[src/rtl/uart_prog_loader.sv]
// Boot loader: parses a 4-byte LE word-count header, then packs LE bytes into 32-bit words written to memory.
// Acks over UART once all words are written. Errors (framing, oversize count) are sticky until reset.
module uart_prog_loader #(
  parameter int         ADDR_W    = 15,
  parameter int         BASE_ADDR = 0,
  parameter logic [7:0] ACK_BYTE  = 8'hAA
) (
  input  logic              clk,
  input  logic              rstn,
  input  logic [7:0]        rx_data,
  input  logic              rx_valid,
  input  logic              rx_ferr,
  input  logic              tx_busy,
  output logic [7:0]        tx_data,
  output logic              tx_start,
  output logic              mem_we,
  output logic [ADDR_W-1:0] mem_addr,
  output logic [31:0]       mem_wdata,
  output logic              done,
  output logic              err,
  output logic [1:0]        err_code,
  output logic [ADDR_W:0]   words_loaded
);

  typedef enum logic [2:0] {S_HDR, S_BODY, S_ACK, S_DONE, S_ERR} state_t;

  localparam logic [32:0] MAX_WORDS = 33'(1) << ADDR_W;

  state_t            state_q, state_d;
  logic [1:0]        bidx_q, bidx_d;
  logic [23:0]       asm_q, asm_d;
  logic [ADDR_W:0]   cnt_q, cnt_d;
  logic [ADDR_W:0]   idx_q, idx_d;
  logic [7:0]        tx_data_q, tx_data_d;
  logic              tx_start_q, tx_start_d;
  logic              mem_we_q, mem_we_d;
  logic [ADDR_W-1:0] mem_addr_q, mem_addr_d;
  logic [31:0]       mem_wdata_q, mem_wdata_d;
  logic              done_q, done_d;
  logic              err_q, err_d;
  logic [1:0]        err_code_q, err_code_d;

  logic [31:0]       word_w;
  logic [ADDR_W:0]   idx_inc;
  logic [ADDR_W-1:0] base_w;

  // The 4th byte completes the word combinationally so the write can be issued on the next edge.
  assign word_w  = {rx_data, asm_q};
  assign idx_inc = idx_q + (ADDR_W+1)'(1);
  assign base_w  = ADDR_W'(BASE_ADDR);

  always_comb begin
    state_d     = state_q;
    bidx_d      = bidx_q;
    asm_d       = asm_q;
    cnt_d       = cnt_q;
    idx_d       = idx_q;
    tx_data_d   = tx_data_q;
    tx_start_d  = 1'b0;
    mem_we_d    = 1'b0;
    mem_addr_d  = mem_addr_q;
    mem_wdata_d = mem_wdata_q;
    done_d      = done_q;
    err_d       = err_q;
    err_code_d  = err_code_q;

    case (state_q)
      S_HDR, S_BODY: begin
        if (rx_ferr) begin
          state_d    = S_ERR;
          err_d      = 1'b1;
          err_code_d = 2'd1;
        end else if (rx_valid) begin
          bidx_d = bidx_q + 2'd1;
          case (bidx_q)
            2'd0:    asm_d[7:0]   = rx_data;
            2'd1:    asm_d[15:8]  = rx_data;
            2'd2:    asm_d[23:16] = rx_data;
            default: ;
          endcase
          if (bidx_q == 2'd3) begin
            if (state_q == S_HDR) begin
              if ({1'b0, word_w} > MAX_WORDS) begin
                state_d    = S_ERR;
                err_d      = 1'b1;
                err_code_d = 2'd2;
              end else if (word_w == 32'd0) begin
                state_d = S_ACK;
              end else begin
                state_d = S_BODY;
                cnt_d   = word_w[ADDR_W:0];
                idx_d   = '0;
              end
            end else begin
              mem_we_d    = 1'b1;
              mem_addr_d  = base_w + idx_q[ADDR_W-1:0];
              mem_wdata_d = word_w;
              idx_d       = idx_inc;
              if (idx_inc == cnt_q) state_d = S_ACK;
            end
          end
        end
      end
      S_ACK: begin
        if (!tx_busy) begin
          tx_start_d = 1'b1;
          tx_data_d  = ACK_BYTE;
          state_d    = S_DONE;
        end
      end
      S_DONE:  done_d = 1'b1;
      S_ERR:   ;
      default: state_d = S_HDR;
    endcase
  end

  always_ff @(posedge clk) begin
    if (!rstn) begin
      state_q     <= S_HDR;
      bidx_q      <= '0;
      asm_q       <= '0;
      cnt_q       <= '0;
      idx_q       <= '0;
      tx_data_q   <= '0;
      tx_start_q  <= 1'b0;
      mem_we_q    <= 1'b0;
      mem_addr_q  <= '0;
      mem_wdata_q <= '0;
      done_q      <= 1'b0;
      err_q       <= 1'b0;
      err_code_q  <= '0;
    end else begin
      state_q     <= state_d;
      bidx_q      <= bidx_d;
      asm_q       <= asm_d;
      cnt_q       <= cnt_d;
      idx_q       <= idx_d;
      tx_data_q   <= tx_data_d;
      tx_start_q  <= tx_start_d;
      mem_we_q    <= mem_we_d;
      mem_addr_q  <= mem_addr_d;
      mem_wdata_q <= mem_wdata_d;
      done_q      <= done_d;
      err_q       <= err_d;
      err_code_q  <= err_code_d;
    end
  end

  assign tx_data      = tx_data_q;
  assign tx_start     = tx_start_q;
  assign mem_we       = mem_we_q;
  assign mem_addr     = mem_addr_q;
  assign mem_wdata    = mem_wdata_q;
  assign done         = done_q;
  assign err          = err_q;
  assign err_code     = err_code_q;
  assign words_loaded = idx_q;

endmodule

[config.mk]
export PLATFORM = ihp-sg13g2
export DESIGN_NAME = uart_prog_loader
export DESIGN_NICKNAME = d
export VERILOG_FILES = /design/src/rtl/uart_prog_loader.sv
export SDC_FILE = /design/constraint.sdc
export NUM_CORES = 1
export LEC_CHECK = 0
export ABC_AREA = 1
export BUFFER_PORTS_ARGS = -buffer_cell sg13g2_buf_4
export CAP_MARGIN = 40
export CORE_ASPECT_RATIO = 1.2
export CORE_MARGIN = 17
export CORE_UTILIZATION = 35
export CTS_CLUSTER_DIAMETER = 40
export CTS_CLUSTER_SIZE = 4
export DETAILED_ROUTE_END_ITERATION = 6
export PLACE_DENSITY = 0.51
export RECOVER_POWER = 100
export SYNTH_ARGS = -nofsm -noshare
export SYNTH_HDL_FRONTEND = slang
export SYNTH_SLANG_ARGS = --single-unit
export TNS_END_PERCENT = 5
[constraint.sdc]
create_clock -name clk -period 2.78 [get_ports clk]
set_clock_uncertainty 0.1 [all_clocks]
set_input_delay 0.278 -clock clk [delete_from_list [all_inputs] [get_ports clk]]
set_output_delay 0.278 -clock clk [all_outputs]
set_load 0.02 [all_outputs]
[ihp-sg13g2_excerpts/config.mk]
# Excerpt of ihp-sg13g2/config.mk
# The design's config.mk overrides what is set with ?=.
export DONT_USE_CELLS += \
sg13g2_lgcp_1 \
sg13g2_sighold \
sg13g2_slgcp_1 \
sg13g2_dfrbp_2
export CORE_MARGIN ?= 17.5
export PLACE_DENSITY ?= 0.65
export MIN_ROUTING_LAYER    ?= Metal2
export MAX_ROUTING_LAYER    ?= Metal5
[ihp-sg13g2_excerpts/tech.lef]
# Excerpt of ihp-sg13g2/lef/sg13g2_tech.lef
LAYER Metal2
  TYPE ROUTING ;
  DIRECTION VERTICAL ;
  PITCH 0.48 ;
  WIDTH 0.20 ;
END Metal2
LAYER Metal3
  TYPE ROUTING ;
  DIRECTION HORIZONTAL ;
  PITCH 0.42 ;
  WIDTH 0.20 ;
END Metal3
LAYER Metal4
  TYPE ROUTING ;
  DIRECTION VERTICAL ;
  PITCH 0.48 ;
  WIDTH 0.20 ;
END Metal4
LAYER Metal5
  TYPE ROUTING ;
  DIRECTION HORIZONTAL ;
  PITCH 0.42 ;
  WIDTH 0.20 ;
END Metal5
# Excerpt of ihp-sg13g2/lef/sg13g2_stdcell.lef
SITE CoreSite
  CLASS CORE ;
  SIZE 0.48 BY 3.78 ;
END CoreSite
[ihp-sg13g2_excerpts/setRC.tcl]
# Excerpt of ihp-sg13g2/setRC.tcl
# Resistance in kohm and capacitance in pF, per um of wire. Final timing uses extracted values instead.
set_layer_rc -layer Metal2 -resistance 2.53519E-03 -capacitance 1.69121E-04
set_layer_rc -layer Metal3 -resistance 1.54329E-03 -capacitance 1.82832E-04
set_layer_rc -layer Metal4 -resistance 6.31424E-04 -capacitance 1.66454E-04
set_layer_rc -layer Metal5 -resistance 6.84051E-04 -capacitance 8.57431E-05
set_wire_rc -signal -resistance 2.07259E-03 -capacitance 1.73072E-04
set_wire_rc -clock -resistance 2.48603E-03 -capacitance 1.44812E-04
[ihp-sg13g2_excerpts/cells.lib]
/* Excerpt of the cell library that the flow read, with its values unchanged. It holds, for a
   selection of cell families, the type with the most total area after synthesis (run 1). It also
   covers part of the worst setup path after synthesis (run 1). Some of that path's arcs have their
   delay table, with only the index points near the path's slews and loads. Where several tables fit
   an arc's edges, the slowest sets its delay; tables that set no delay on this path are left out.
   Everything else is left out. */
/* ihp-sg13g2/lib/sg13g2_stdcell_typ_1p20V_25C.lib */
library (sg13g2_stdcell_typ_1p20V_25C) {
  delay_model : table_lookup;
  capacitive_load_unit (1,pf);
  leakage_power_unit : "1pW";
  time_unit : "1ns";
  voltage_unit : "1V";
  nom_temperature : 25;
  nom_voltage : 1.2;
  operating_conditions (sg13g2_stdcell_typ_1p20V_25C) {
    process : 1;
    temperature : 25;
    voltage : 1.2;
  }
  lu_table_template (TIMING_DELAY_7x7ds1) {
    variable_1 : input_net_transition;
    variable_2 : total_output_net_capacitance;
  }
  cell (sg13g2_a21oi_1) {
    area : 9.072;
    cell_leakage_power : 114.477;
    pin (Y) {
      direction : "output";
      function : "!((A1*A2)+B1)";
    }
    pin (A1) {
      direction : "input";
      capacitance : 0.00301392;
    }
    pin (A2) {
      direction : "input";
      capacitance : 0.00304949;
    }
    pin (B1) {
      direction : "input";
      capacitance : 0.00287829;
    }
  }
  cell (sg13g2_buf_8) {
    area : 23.5872;
    pin (X) {
      direction : "output";
      function : "A";
      timing () {
        related_pin : "A";
        timing_sense : positive_unate;
        timing_type : combinational;
        cell_rise (TIMING_DELAY_7x7ds1) {
          index_1 ("0.0966, 0.174");
          index_2 ("0.001, 0.1872");
          values ( \
            "0.0936785, 0.167695", \
            "0.118276, 0.194256" \
          );
        }
      }
    }
    pin (A) {
      direction : "input";
      capacitance : 0.00856578;
    }
  }
  cell (sg13g2_dfrbpq_1) {
    area : 48.9888;
    cell_leakage_power : 510.516;
    pin (Q) {
      direction : "output";
      function : "IQ";
    }
    pin (CLK) {
      direction : "input";
      capacitance : 0.00276968;
    }
    pin (D) {
      direction : "input";
      capacitance : 0.00141962;
    }
    pin (RESET_B) {
      direction : "input";
      capacitance : 0.00508666;
    }
    ff (IQ,IQN) {
      clear : "RESET_B'";
      clocked_on : "CLK";
      next_state : "D";
    }
  }
  cell (sg13g2_nand2_2) {
    area : 10.8864;
    pin (Y) {
      direction : "output";
      function : "!(A*B)";
      timing () {
        related_pin : "A";
        timing_sense : negative_unate;
        timing_type : combinational;
        cell_rise (TIMING_DELAY_7x7ds1) {
          index_1 ("0.0186, 0.0966, 0.174");
          index_2 ("0.001, 0.0468");
          values ( \
            "0.0204448, 0.0866931", \
            "0.0389719, 0.129352", \
            "0.0479238, 0.162963" \
          );
        }
      }
    }
    pin (A) {
      direction : "input";
      capacitance : 0.00559162;
    }
    pin (B) {
      direction : "input";
      capacitance : 0.00571313;
    }
  }
  cell (sg13g2_nor3_2) {
    area : 16.3296;
    pin (Y) {
      direction : "output";
      function : "!(A+B+C)";
      timing () {
        related_pin : "C";
        timing_sense : negative_unate;
        timing_type : combinational;
        cell_rise (TIMING_DELAY_7x7ds1) {
          index_1 ("0.0966, 0.174, 0.3294");
          index_2 ("0.001, 0.0468, 0.078");
          values ( \
            "0.0695274, 0.282839, 0.420789", \
            "0.0837911, 0.313448, 0.451341", \
            "0.103388, 0.372808, 0.514885" \
          );
        }
      }
    }
    pin (A) {
      direction : "input";
      capacitance : 0.00575969;
    }
    pin (B) {
      direction : "input";
      capacitance : 0.0057518;
    }
    pin (C) {
      direction : "input";
      capacitance : 0.00557185;
    }
  }
  cell (sg13g2_o21ai_1) {
    area : 9.072;
    cell_leakage_power : 126.64;
    pin (Y) {
      direction : "output";
      function : "!((A1+A2)*B1)";
    }
    pin (A1) {
      direction : "input";
      capacitance : 0.00337155;
    }
    pin (A2) {
      direction : "input";
      capacitance : 0.0033406;
    }
    pin (B1) {
      direction : "input";
      capacitance : 0.00320963;
    }
  }
  cell (sg13g2_xnor2_1) {
    area : 14.5152;
    pin (Y) {
      direction : "output";
      function : "!(A^B)";
      timing () {
        related_pin : "B";
        timing_sense : positive_unate;
        timing_type : combinational;
        when : "A";
        cell_rise (TIMING_DELAY_7x7ds1) {
          index_1 ("0.0966, 0.174, 0.3294");
          index_2 ("0.001, 0.0234");
          values ( \
            "0.100331, 0.168662", \
            "0.121679, 0.190904", \
            "0.151833, 0.223555" \
          );
        }
      }
      timing () {
        related_pin : "B";
        timing_sense : non_unate;
        timing_type : combinational;
        cell_rise (TIMING_DELAY_7x7ds1) {
          index_1 ("0.0966, 0.174");
          index_2 ("0.001, 0.0234");
          values ( \
            "0.0754391, 0.216223", \
            "0.0931871, 0.250497" \
          );
        }
      }
    }
    pin (A) {
      direction : "input";
      capacitance : 0.00562179;
    }
    pin (B) {
      direction : "input";
      capacitance : 0.00508831;
    }
  }
}
== Yosys cells after proc, flatten, opt, wreduce, memory -nomap -nowiden ==
Cells that the tools add are included.

* Input port bits: 13
* Logic and storage cells: 87
* Bits in registers: 115
* Output and inout port bits: 77

* Mux-type cells: 24
* Equality and inequality tests: 14
* Reductions and logical operators: 21
* Bitwise gates (word level): 10
* $lt $le $gt $ge: 1
* Add/subtract/negate cells: 2

{| class="wikitable"
|+ Operators by type and width
! cell !! count
|-
| 2-to-1 mux 16 bit || 3
|-
| greater-than comparator 32 x 16 -> 1 bit (second input constant) || 1
|-
| logical NOT 32 bit || 1
|-
| 2-to-1 mux 3 bit || 7
|-
| adder 16 x 1 -> 16 bit (second input constant) || 1
|-
| == test 16 bit || 1
|-
| AND reduction 5 bit || 3
|-
| 2-to-1 mux 2 bit || 6
|-
| AND reduction 4 bit || 3
|-
| NOT 1 bit || 10
|-
| one-hot mux 3 bit (3 select lines) || 1
|-
| nonzero test 2 bit || 4
|-
| 2-to-1 mux 1 bit || 7
|-
| AND reduction 7 bit || 1
|-
| == test 3 x 2 -> 1 bit (second input constant) || 2
|-
| != test 2 bit (second input constant) || 3
|-
| != test 3 bit (second input constant) || 2
|-
| AND reduction 6 bit || 1
|-
| OR reduction 5 bit || 1
|-
| == test 2 bit (second input constant) || 2
|-
| != test 4 bit (second input constant) || 1
|-
| AND reduction 2 bit || 2
|-
| OR reduction 2 bit || 2
|-
| == test 3 x 1 -> 1 bit (second input constant) || 1
|-
| 6 further kinds || 6
|}

== Logic depth before layout (Yosys ltp) ==
Gate-level depths: netlist (run 1).

* Depth in word-level cells: 8
* Gate-level depth with buffers: 24
* Gate-level depth less buffers: 23

== Worst setup path before layout (run 1) ==
Ideal clock, no wire load.

* Path type: flip-flop to flip-flop
* Start point: reg idx_q[1], in the netlist words_loaded[1]
* End point: reg state_q[0]
* Data required time: 2.560 ns
* Period minus slack after synthesis: 2.133 ns
* Slack: 0.647 ns
* Arrival: 1.914 ns
* Stages on the path, launching flop included: 17
* Path buffers: 1
* Library setup time: 0.120 ns
* Cell sequence: dfrbpq_1 buf_8 nand3_1 nor3_2 nand4_1 nor3_2 nand3_1 nor3_2 xnor2_1 xnor2_1 nand3_1 nand2_1 nand2_2 nand2_2 nand2_2 nand2_1 nor2b_2

* Cells in the longest elaborated chain, start to end: 4

{| class="wikitable"
|+ Ends and longest elaborated chain
! what !! line !! RTL
|-
| from (decl) || 33 || <nowiki>logic [ADDR_W:0] idx_q, idx_d;</nowiki>
|-
| from (signal assigned) || 137 || <nowiki>idx_q <= idx_d;</nowiki>
|-
| adder 16 x 1 -> 16 bit || 49 || <nowiki>assign idx_inc = idx_q + (ADDR_W+1)'(1);</nowiki>
|-
| == test 16 bit || 99 || <nowiki>if (idx_inc == cnt_q) state_d = S_ACK;</nowiki>
|-
| != test 4 bit (no source line) || -- ||
|-
| AND reduction 5 bit (no source line) || -- ||
|-
| to (signal assigned) || 133 || <nowiki>state_q <= state_d;</nowiki>
|-
| to (decl) || 29 || <nowiki>state_t state_q, state_d;</nowiki>
|}

Every way passes these cells.
A chain may end at the register's enable or synchronous reset.

== Worst setup path in the final report (run 1) ==
* Start point: reg idx_q[1], in the netlist words_loaded[1]
* End point: reg state_q[1]

Same word-level chain as after synthesis.

== Use of the excerpt's cells after synthesis (run 1) ==
{| class="wikitable"
|+ Cells by type
! cell type !! count !! area of all instances (µm²)
|-
| dfrbpq_1 || 115 || 5633.7
|-
| o21ai_1 || 105 || 952.6
|-
| a21oi_1 || 96 || 870.9
|-
| xnor2_1 || 13 || 188.7
|-
| nor3_2 || 3 || 49.0
|-
| buf_8 || 2 || 47.2
|-
| nand2_2 || 3 || 32.7
|-
| types not in the excerpt (17) || 296 || 2082.9
|-
| all cells || 633 || 9857.6
|}

== Worst setup path after synthesis (run 1), arc by arc ==
Ideal clock, no wire load.

* Path type: flip-flop to flip-flop
* Launch clock arrival: 0.0000 ns

{| class="wikitable"
|+ Arc by arc
! cell type !! pins !! transitions !! input transition (ns) !! fanout !! load capacitance (pF) !! cell delay (ns) !! output arrival (ns)
|-
| dfrbpq_1 || CLK to Q || rise to rise || 0.0000 || 2 || 0.0287 || 0.2272 || 0.2272
|-
| buf_8 || A to X || rise to rise || 0.1244 || 7 || 0.0239 || 0.1117 || 0.3389
|-
| nand3_1 || B to Y || rise to fall || 0.0303 || 4 || 0.0140 || 0.1365 || 0.4754
|-
| nor3_2 || C to Y || fall to rise || 0.1443 || 3 || 0.0088 || 0.1161 || 0.5915
|-
| nand4_1 || A to Y || rise to fall || 0.1083 || 4 || 0.0165 || 0.2163 || 0.8078
|-
| nor3_2 || C to Y || fall to rise || 0.2209 || 5 || 0.0168 || 0.1729 || 0.9808
|-
| nand3_1 || A to Y || rise to fall || 0.1645 || 3 || 0.0111 || 0.1577 || 1.1385
|-
| nor3_2 || C to Y || fall to rise || 0.1339 || 4 || 0.0139 || 0.1386 || 1.2770
|-
| xnor2_1 || B to Y || rise to rise || 0.1361 || 2 || 0.0086 || 0.1354 || 1.4124
|-
| xnor2_1 || B to Y || rise to rise || 0.1166 || 1 || 0.0031 || 0.1123 || 1.5247
|-
| nand3_1 || C to Y || rise to fall || 0.0719 || 1 || 0.0028 || 0.0862 || 1.6109
|-
| nand2_1 || A to Y || fall to rise || 0.0539 || 1 || 0.0057 || 0.0477 || 1.6585
|-
| nand2_2 || A to Y || rise to fall || 0.0441 || 1 || 0.0055 || 0.0451 || 1.7037
|-
| nand2_2 || A to Y || fall to rise || 0.0525 || 3 || 0.0115 || 0.0461 || 1.7498
|-
| nand2_2 || A to Y || rise to fall || 0.0413 || 2 || 0.0057 || 0.0448 || 1.7946
|-
| nand2_1 || A to Y || fall to rise || 0.0416 || 1 || 0.0027 || 0.0343 || 1.8289
|-
| nor2b_2 || B_N to Y || rise to rise || 0.0290 || 1 || 0.0014 || 0.0848 || 1.9137
|}

* Arrival: 1.9137 ns
* Data required time: 2.5605 ns
* Slack: 0.6467 ns

==> out/results.ini, run 1 <==
[floorplanning]
die_h_um = 218
io_pins = 90
fp.dieW_um = 187
coreArea_um2 = 27700
row_count = 48
taps = 0
die-area_um2 = 40800
start_util_pct = 35.6

[global_routing]
grt_pass1_vias = 4823
grtUsageTotal_pct = 6.50
antenna_found_initial = 0
grt_pass1_wl_um = 30700
grt_max_degree = 17
grt_overflow = 0

[critical_path]
slowest_stage = nand4_1
arrival_ns = 2.60
critPathCaptureType = flop
crit_type = reg -> reg
path_max_fanout = 8
cp_cell_sequence = nand3_1, nor3_2, nand4_1, nor3_2, nand3_1, nor3_2, xnor2_1, xnor2_1, nand3_1, nand2_1, nand2_2, nand2_2, nand2_2, nand2_1, nor2b_1
slowest_delay_ns = 0.27
startpoint_type = flop
cp.required_ns = 2.92

[finish]
final_area_um2 = 13000
areaGrowthSynthToFinish_pct = 31.8
diodes = 0
drive_above_1_share_pct = 7.55
final_nets = 903

[synthesis]
syn_inst = 633
synth.distinct_cells = 24
ys_seq_area_share_pct = 57.2
synth-seq-cells = 115
avgSynthCellArea_um2 = 15.6
post_synth_instance_area_um2 = 9860
synth.area.top_cells = dfrbpq_1 (57%), o21ai_1 (9.7%), a21oi_1 (8.8%)
synth_top_cell_area_share_pct = 57.2
yosysTopAreaCell = dfrbpq_1
yosys_warnings = 1

[sta]
setup_tns_ns = 0
worst_pin_slew_ns = 0.326
finalCritPeriodShare_pct = 88.5
hold_viol_final = 0
drv_fanout = 1
rsz0062_at_grt = false
fmax_ghz = 0.407
slew_viol_final = 0
fin_crit_ns = 2.46
setup_violations = 0
slew_headroom_pct = 87.0

[placed_design]
io_buffers = 85
hpwl_um = 14600
placed_cell_area_um2 = 11900
place_congestion = 0.516

[cts]
cts_made_buffers = 49
cts_tree = built
clk_latency_ns = 0.37
cts_buffer_depth = 3
cts_sinks = 115
htree_levels = 5
cts.clk_slew.worst_paths_ns = 0.02
post-cts-setup-buffers = 0
root_buffer = buf_8

[pwr]
pwr-share-clk_pct = 47.4
power_frac_seq_pct = 47.0
swShare_pct = 17.7
p_int_mw = 4.14
switching_power_mw = 0.890
power.density_nw_per_um2 = 388
leakagePower_nw = 979
ir_drop_uv = 4210
p_comb_share_pct = 5.6

[drt]
ant_nets = 0
wirelength_um = 18900
viasPerCell = 5.02
drc_errors = 0
first_pass_iters = 4
vias = 4524
first_iter_violations = 195
wl_per_cell_um = 21.0

[outcome]
status = complete, but fails checks
violations = fanout limit

[hold_path]
worstHoldPathType = in -> reg

[run]
max_cap_violations = 0

-- flip-flops by register name (all words and copies together), names as in the netlist --
register	cells
state_q	3
cnt_q	16
tx_start	1
tx_data	1
done	1
bidx_q	2
err	1
mem_wdata	32
asm_q	24
err_code	2
words_loaded	16
mem_we	1
mem_addr	15
-- cells in the mapped netlist --
master,n
dfrbpq_1,115
inv_1,115
o21ai_1,105
a21oi_1,96
nand2_1,72
buf_1,38
nand3_1,19
nor2_1,17
xnor2_1,13
nand4_1,7
nor3_1,7
nor4_1,5
nand2b_1,4
a21o_1,3
nand2_2,3
nor3_2,3
buf_8,2
nor2b_2,2
xor2_1,2
and2_1,1
inv_2,1
nor2b_1,1
tiehi,1
tielo,1
-- worst max-delay path: cells and delay by family (launching register included) --
kind | cells | cell delay (ns)
flip-flops | 1 | 0.25
XOR/XNOR | 2 | 0.29
AND/OR/NAND/NOR | 13 | 1.68
-- routing by layer --
layer,vias to the layer above,wire length (um),GRT usage [%]
Metal1,2562,-,-
Metal2,1926,10700,16.8
Metal3,34,8060,10.0
Metal4,2,145,0
Metal5,-,7,0
-- layout by cell type (no fill, tap or decap) --
| master | count |
|---|---|
| dfrbpq_1 | 115 |
| buf_4 | 11 |
| inv_2 | 1 |
| nor2b_2 | 1 |
| a21o_1 | 3 |
| nor3_1 | 7 |
| a21oi_1 | 96 |
| buf_8 | 33 |
| nor2_1 | 17 |
| xor2_1 | 2 |
| nand2b_1 | 4 |
| nand2_2 | 3 |
| buf_1 | 116 |
| nor3_2 | 3 |
| buf_16 | 16 |
| dlygate4sd3_1 | 2 |
| tielo | 4 |
| xnor2_1 | 13 |
| nor4_1 | 5 |
| nand3_1 | 19 |
| and2_1 | 1 |
| inv_1 | 128 |
| nand4_1 | 7 |
| tiehi | 115 |
| nor2b_1 | 2 |
| o21ai_1 | 105 |
| nand2_1 | 72 |
-- timing repair --
action / CTS / global route
hold buffers: 2 / 0
gates resized for setup: 0 / 0
endpoints found under the hold margin: 4 / 0
-- final cells by class --
type,count,area [um2]
Fill cell,1714,14700
Sequential cell,115,5630
Multi-Input combinational cell,360,3250
Clock buffer,49,1500
Timing Repair Buffer,129,1030
Tie cell,119,864
Inverter,116,633
Clock inverter,13,70.8
-- stage by stage --
stage / power (mW) / cells / hold slack, ns / setup WS [ns] / util (%)
after floorplan: 2.58 / 750 / 0.175 / 0.647 / -
after global placement: 2.68 / 837 / 0.180 / 0.418 / 43.0
after detailed placement: 2.69 / 837 / 0.179 / 0.295 / 43.0
after CTS: 5.09 / 901 / 0.0214 / 0.273 / 48.9
after global routing: 5.21 / 901 / 0.0192 / 0.0135 / 46.9
final: 5.04 / 901 / 0.0440 / 0.320 / 46.9
-- power groups by stage --
stage / clock network [mW] / registers [mW] / logic, mW
detailed placement: 0 / 2.39 / 0.301
global route: 2.51 / 2.37 / 0.326
CTS: 2.42 / 2.37 / 0.305
floorplan: 0 / 2.38 / 0.199
global placement: 0 / 2.39 / 0.295
finish: 2.39 / 2.37 / 0.283
-- cell families after synthesis --
| kind of cell | after synthesis | synth area share [%] |
|---|---|---|
| other | 2 | 0.147 |
| buffers and inverters | 156 | 9.70 |
| and+or+nand+nor | 141 | 11.9 |
| DFF | 115 | 57.2 |
| AOI/OAI and AO/OA | 204 | 18.9 |
| xor gates and xnor gates | 15 | 2.21 |
-- path summary, 6_finish.rpt --
| path | startpoint | end | slack, ns | cells after the start |
|---|---|---|---|---|
| max | words_loaded[1]$_SDFFE_PN0P_ | state_q[1]$_SDFFE_PN0P_ | 0.32 | 15 |
| min | rx_data[1] | asm_q[1]$_SDFFE_PN0P_ | 0.04 | 3 |
| max reg2reg | words_loaded[1]$_SDFFE_PN0P_ | state_q[1]$_SDFFE_PN0P_ | 0.32 | 15 |
| min reg2reg | mem_addr[4]$_SDFFE_PN0P_ | mem_addr[4]$_SDFFE_PN0P_ | 0.18 | 2 |
No activity file was read; power rests on OpenSTA's default activity.
==> run 2, diff against run 1 <==
CORE_UTILIZATION = 57   (was 35)
PLACE_DENSITY = 0.82   (was 0.51)
==> run 2 against run 1 <==
Against the previous run: the flow still finishes with violations (fanout limit); flip-flop and latch count is the same; hold slack worse by 0.0044 ns; via count is 11% higher; sequential power about the same; register-to-register slack worse by 0.05 ns; critical path type unchanged; power up 0.21%; highest routed layer is now Metal4; count of clock-buffer cells in the layout did not move; utilization increased by 31 points; sequential share of layout area hardly changed; critical path depth increased by 2; clock power is essentially flat; global-route usage up 3.6 points.
==> out/results.ini, run 2 (same netlist as run 1, synthesis figures left out) <==
[cts]
holdBufCountCts = 2  ; unchanged
post-cts-setup-buffers = 0  ; unchanged
cts_tree = built  ; unchanged
cts_buffer_depth = 3  ; unchanged
root_buffer = buf_8  ; unchanged
cts.clk_slew.worst_paths_ns = 0.03  ; was 0.02 ns
cts_resized = 0  ; unchanged
cts_sinks = 115  ; unchanged
cts_made_buffers = 49  ; unchanged
clk_latency_ns = 0.36  ; was 0.37 ns
htree_levels = 5  ; unchanged

[critical_path]
slowest_stage = nand4_1  ; unchanged
cp.required_ns = 2.92  ; about the same
cp_cell_sequence = nand3_1, nor3_2, nand4_1, nor3_2, nand3_1, nor3_2, nand2_1, nand2_1, nand3_1, nand2_1, nand3_1, nand2_1, nand2_2, nand2_2, nand2_2, nand2_1, nor2b_1  ; was nand3_1, nor3_2, nand4_1, nor3_2, nand3_1, nor3_2, xnor2_1, xnor2_1, nand3_1, nand2_1, nand2_2, nand2_2, nand2_2, nand2_1, nor2b_1
startpoint_type = flop  ; unchanged
path_common_cell = nand2_1
critPathCaptureType = flop  ; unchanged
crit_type = reg -> reg  ; unchanged
path_max_fanout = 8  ; unchanged
slowest_delay_ns = 0.27  ; about the same
arrival_ns = 2.65  ; was 2.60 ns

[finish]
nFillCells = 681  ; was 1714
areaGrowthSynthToFinish_pct = 31.8  ; about the same
final_common_cell = inv_1  ; unchanged
stdcell_count = 902  ; was 901
diodes = 0  ; unchanged
final_core_util_pct = 77.7  ; was 46.9%
drive_above_1_share_pct = 7.54  ; was 7.55%
final_nets = 904  ; was 903
final_cell_mix = inv_1 (128), buf_1 (117), dfrbpq_1 (115), tiehi (115), o21ai_1 (105)  ; was inv_1 (128), buf_1 (116), dfrbpq_1 (115), tiehi (115), o21ai_1 (105)
largest_reg_flops = 32  ; unchanged

[global_routing]
grt_pass1_wl_um = 31500  ; was 30700 um
metal4_usage_pct = 0  ; unchanged
grtUsagemetal3_pct = 12.8  ; was 10.0%
antenna_found_initial = 0  ; unchanged
grt_pass1_vias = 4726  ; was 4823
grtUsageTotal_pct = 10.1  ; was 6.50%
grt_busiest_layer = Metal2  ; unchanged
grt_overflow = 0  ; unchanged
grt_max_degree = 17  ; unchanged
grt_use_metal2_pct = 29.7  ; was 16.8%

[drt]
viasPerCell = 5.54  ; was 5.02
wirelength_um = 19800  ; was 18900 um
metal3_length_um = 7230  ; was 8060 um
drc_errors = 0  ; unchanged
wl_metal2_um = 11500  ; was 10700 um
metal4_length_um = 1130  ; was 145 um
wl_per_cell_um = 22.0  ; was 21.0 um
vias = 5001  ; was 4524
first_pass_iters = 5  ; was 4
first_iter_violations = 351  ; was 195
ant_nets = 0  ; unchanged

[sta]
setup_tns_ns = 0  ; unchanged
setup_slack_ns = 0.275  ; was 0.320 ns
drv_fanout = 1  ; unchanged
hold_viol_final = 0  ; unchanged
slew_viol_final = 0  ; unchanged
finalCritPeriodShare_pct = 90.1  ; was 88.5%
worst_pin_slew_ns = 0.330  ; was 0.326 ns
rsz0062_at_grt = false  ; unchanged
hold_ws_ns = 0.0395  ; was 0.0440 ns
fin_crit_ns = 2.51  ; was 2.46 ns
setup_violations = 0  ; unchanged
fmax_ghz = 0.399  ; was 0.407 GHz
slew_headroom_pct = 86.8  ; was 87.0%

[floorplanning]
row_count = 37  ; was 48
taps = 0  ; unchanged
die_h_um = 178  ; was 218 um
fp.dieW_um = 154  ; was 187 um
coreArea_um2 = 16700  ; was 27700 um2
io_pins = 90  ; unchanged
start_util_pct = 59.0  ; was 35.6%
die-area_um2 = 27400  ; was 40800 um2

[outcome]
violations = fanout limit  ; unchanged
status = complete, but fails checks  ; unchanged

[placed_design]
place_congestion = 0.506  ; was 0.516
hpwl_um = 14200  ; was 14600 um
dp_slack_ns = 0.328  ; was 0.295 ns
dp_cells = 838  ; was 837
io_buffers = 85  ; unchanged

[run]
max_cap_violations = 0  ; unchanged

[hold_path]
worstHoldPathType = in -> reg  ; unchanged

[pwr]
power.density_nw_per_um2 = 388  ; about the same
ir_drop_uv = 7330  ; was 4210 uV
leakagePower_nw = 330  ; was 979 nW

-- run 2: path summary, 6_finish.rpt --
check                                    to                          from  slack, ns  depth (start not counted)
setup / recovery    state_q[0]$_SDFFE_PN0P_  words_loaded[1]$_SDFFE_PN0P_       0.27                         17
setup reg to reg    state_q[0]$_SDFFE_PN0P_  words_loaded[1]$_SDFFE_PN0P_       0.27                         17
hold / removal     err_code[0]$_SDFFE_PN0P_                       rx_ferr       0.04                          3
hold reg to reg   mem_addr[13]$_SDFFE_PN0P_     mem_addr[13]$_SDFFE_PN0P_       0.18                          2
-- run 2: area by class of cell --
type	count	area, um2	share of cell area, %
tie	119	864	6.65
clock inverter	13	70.8	0.544
timing repair buffer	130	1040	8.01
clock buffer	49	1500	11.6
sequential	115	5630	43.3
inverter	116	633	4.87
multi-input combinational	360	3250	25.0
-- run 2: power by group --
| part | internal, mW | switching (mW) |
|---|---|---|
| Clock | 1.72 | 0.671 |
| Combinational | 0.0947 | 0.197 |
| Sequential | 2.33 | 0.0339 |
| Total | 4.14 | 0.902 |
-- run 2: worst max-delay path: cells and delay by family, from the launching register on --
| family | cells | cell delay, ns |
|---|---|---|
| simple gates | 17 | 2.04 |
| flops | 1 | 0.26 |
-- run 2: routing by layer --
layer   share of wire [%]  vias up
Metal5                  0        -
Metal2                 58     2264
Metal1                  -     2550
Metal3                 36      187
Metal4                5.7        0
-- run 2: stage by stage --
| step | power (mW) | area [um2] |
|---|---|---|
| floorplan | 2.58 | 10700 |
| global placement | 2.67 | 11900 |
| detailed placement | 2.68 | 11900 |
| CTS | 5.07 | 13500 |
| global route | 5.19 | 13000 |
| finish | 5.05 | 13000 |
==> run 3, diff against run 2 <==
PLACE_DENSITY = 0.89   (was 0.82)
==> run 3 against run 2 <==
Against the previous run: the run still ends with fanout limit unresolved; maximum frequency increased by 0.35%; wire length increased by 12%; sequential power about the same; utilization increased by 0.15 points; non-clock buffer count increased by 3; die area unchanged; combinational power increased by 5%; cell count increased by 0.33%; via count increased by 4.7%; critical path type unchanged.
==> out/results.ini, run 3 (same netlist as run 1, synthesis figures left out) <==
[outcome]
status = complete, but fails checks  ; unchanged
violations = fanout limit  ; unchanged

[finish]
drive_above_1_share_pct = 7.62  ; was 7.54%
stdcell_count = 905  ; was 902
final_core_util_pct = 77.9  ; was 77.7%
final_common_cell = inv_1  ; unchanged
nFillCells = 625  ; was 681
final_nets = 907  ; was 904
final_cell_mix = inv_1 (128), buf_1 (120), dfrbpq_1 (115), tiehi (115), o21ai_1 (105)  ; was inv_1 (128), buf_1 (117), dfrbpq_1 (115), tiehi (115), o21ai_1 (105)
areaGrowthSynthToFinish_pct = 32.1  ; was 31.8%
diodes = 0  ; unchanged
final_area_um2 = 13000  ; about the same
largest_reg_flops = 32  ; unchanged

[floorplanning]
taps = 0  ; unchanged
io_pins = 90  ; unchanged
coreArea_um2 = 16700  ; unchanged
start_util_pct = 59.0  ; unchanged
fp.dieW_um = 154  ; unchanged
die-area_um2 = 27400  ; unchanged
die_h_um = 178  ; unchanged
row_count = 37  ; unchanged

[drt]
drc_errors = 0  ; unchanged
ant_nets = 0  ; unchanged
first_pass_iters = 7  ; was 5
first_iter_violations = 514  ; was 351
wirelength_um = 22100  ; was 19800 um
viasPerCell = 5.78  ; was 5.54
wl_per_cell_um = 24.5  ; was 22.0 um
vias = 5234  ; was 5001

[critical_path]
slowest_stage = dfrbpq_1  ; was nand4_1
reg2reg_from = words_loaded[1]$_SDFFE_PN0P_  ; unchanged
crit_buf_inv = 1  ; was 0
cp.required_ns = 2.92  ; about the same
startpoint_type = flop  ; unchanged
path_max_fanout = 8  ; unchanged
crit_type = reg -> reg  ; unchanged
path_delay_family = simple AND/OR/NAND/NOR gates  ; unchanged
arrival_ns = 2.64  ; was 2.65 ns
cp_cell_sequence = nand3_1, nor3_2, nand4_1, buf_1, nor3_2, nand3_1, nor3_2, nand2_1, nand2_1, nand3_1, nand2_1, nand3_1, nand2_1, nand2_2, nand2_2, nand2_2, nand2_1, nor2b_2  ; was nand3_1, nor3_2, nand4_1, nor3_2, nand3_1, nor3_2, nand2_1, nand2_1, nand3_1, nand2_1, nand3_1, nand2_1, nand2_2, nand2_2, nand2_2, nand2_1, nor2b_1
startpoint = words_loaded[1]$_SDFFE_PN0P_  ; unchanged
critPathCaptureType = flop  ; unchanged
slowest_delay_ns = 0.26  ; was 0.27 ns
path_common_cell = nand2_1  ; unchanged

[pwr]
ir_drop_uv = 5940  ; was 7330 uV
power.density_nw_per_um2 = 390  ; was 388 nW/um2
leakagePower_nw = 337  ; was 330 nW

[sta]
setup_tns_ns = 0  ; unchanged
hold_viol_final = 0  ; unchanged
fin_crit_ns = 2.50  ; was 2.51 ns
slew_viol_final = 0  ; unchanged
fmax_ghz = 0.401  ; was 0.399 GHz
rsz0062_at_grt = false  ; unchanged
worst_pin_slew_ns = 0.312  ; was 0.330 ns
setup_violations = 0  ; unchanged
slew_headroom_pct = 87.6  ; was 86.8%
finalCritPeriodShare_pct = 89.8  ; was 90.1%
drv_fanout = 1  ; unchanged

[global_routing]
grt_pass1_wl_um = 35100  ; was 31500 um
grt_overflow = 0  ; unchanged
grt_pass1_vias = 5085  ; was 4726
antenna_found_initial = 0  ; unchanged
grtUsageTotal_pct = 11.3  ; was 10.1%
grt_max_degree = 17  ; unchanged

[placed_design]
dp_cells = 840  ; was 838
hpwl_um = 14700  ; was 14200 um
placed_cell_area_um2 = 11900  ; about the same
io_buffers = 85  ; unchanged
place_congestion = 0.513  ; was 0.506

[cts]
cts_buffer_depth = 3  ; unchanged
cts_sinks = 115  ; unchanged
cts_resized = 0  ; unchanged
cts.clk_slew.worst_paths_ns = 0.03  ; about the same
cts_tree = built  ; unchanged
root_buffer = buf_8  ; unchanged
htree_levels = 5  ; unchanged
clk_latency_ns = 0.37  ; was 0.36 ns
cts_made_buffers = 49  ; unchanged

[hold_path]
hp-start = rx_ferr  ; unchanged
worstHoldPathType = in -> reg  ; unchanged

[run]
max_cap_violations = 0  ; unchanged

[run 3: changes by cell type in the layout (fill, tap and decap cells not counted)]
cell	delta
buf_1	+3
nor2b_1	-1
nor2b_2	+1
[run 3: area by class of cell]
class	instances	area [um2]	area share, %
Clock inverter	13	70.8	0.543
Multi-Input combinational cell	360	3250	25.0
Sequential cell	115	5630	43.3
Tie cell	119	864	6.63
Clock buffer	49	1500	11.6
Inverter	116	633	4.86
Timing Repair Buffer	133	1060	8.17
[run 3: final timing paths]
path	to	slack [ns]	cells past startpoint
worst max-delay path	state_q[0]$_SDFFE_PN0P_	0.28	18
worst min-delay path	err_code[0]$_SDFFE_PN0P_	0.04	3
worst max register to register	state_q[0]$_SDFFE_PN0P_	0.28	18
worst min register to register	done$_SDFFE_PN0P_	0.18	2
[run 3: worst register-to-register path: cells and delay by family, from the launching register on]
kind          cells  stage delay, ns
buf+inv           1            0.14
flops             1            0.26
simple gates     17            1.87
[run 3: report_power, final]
| group | internal, mW | switching, mW |
|---|---|---|
| sequential | 2.33 | 0.0338 |
| combinational | 0.0985 | 0.208 |
| clock | 1.72 | 0.682 |
| total | 4.15 | 0.924 |
[run 3: what timing repair did]
action / 4_1_cts / 5_1_grt
hold buffers: 2 / 0
setup endpoints to repair: 0 / 2
setup buffers: 0 / 1
endpoints found under the hold margin: 2 / 0
[run 3: per-stage QoR]
stage                     hold WS (ns)  total power [mW]  setup slack, ns
after global placement           0.178              2.67            0.486
after floorplan                  0.175              2.58            0.647
after CTS                       0.0313              5.09            0.198
after detailed placement         0.182              2.68            0.257
after global routing            0.0348              5.22           0.0289
final                           0.0442              5.07            0.283
[run 3: per-layer routing]
layer / vias to the layer above / track usage [%] / share of wire (%) / routed length [um]
Metal3: 307 / 14.5 / 37 / 8150
Metal5: - / 0 / 0 / 0
Metal1: 2556 / - / - / -
Metal2: 2371 / 31.7 / 55 / 12100
Metal4: 0 / 1.40 / 8.6 / 1910
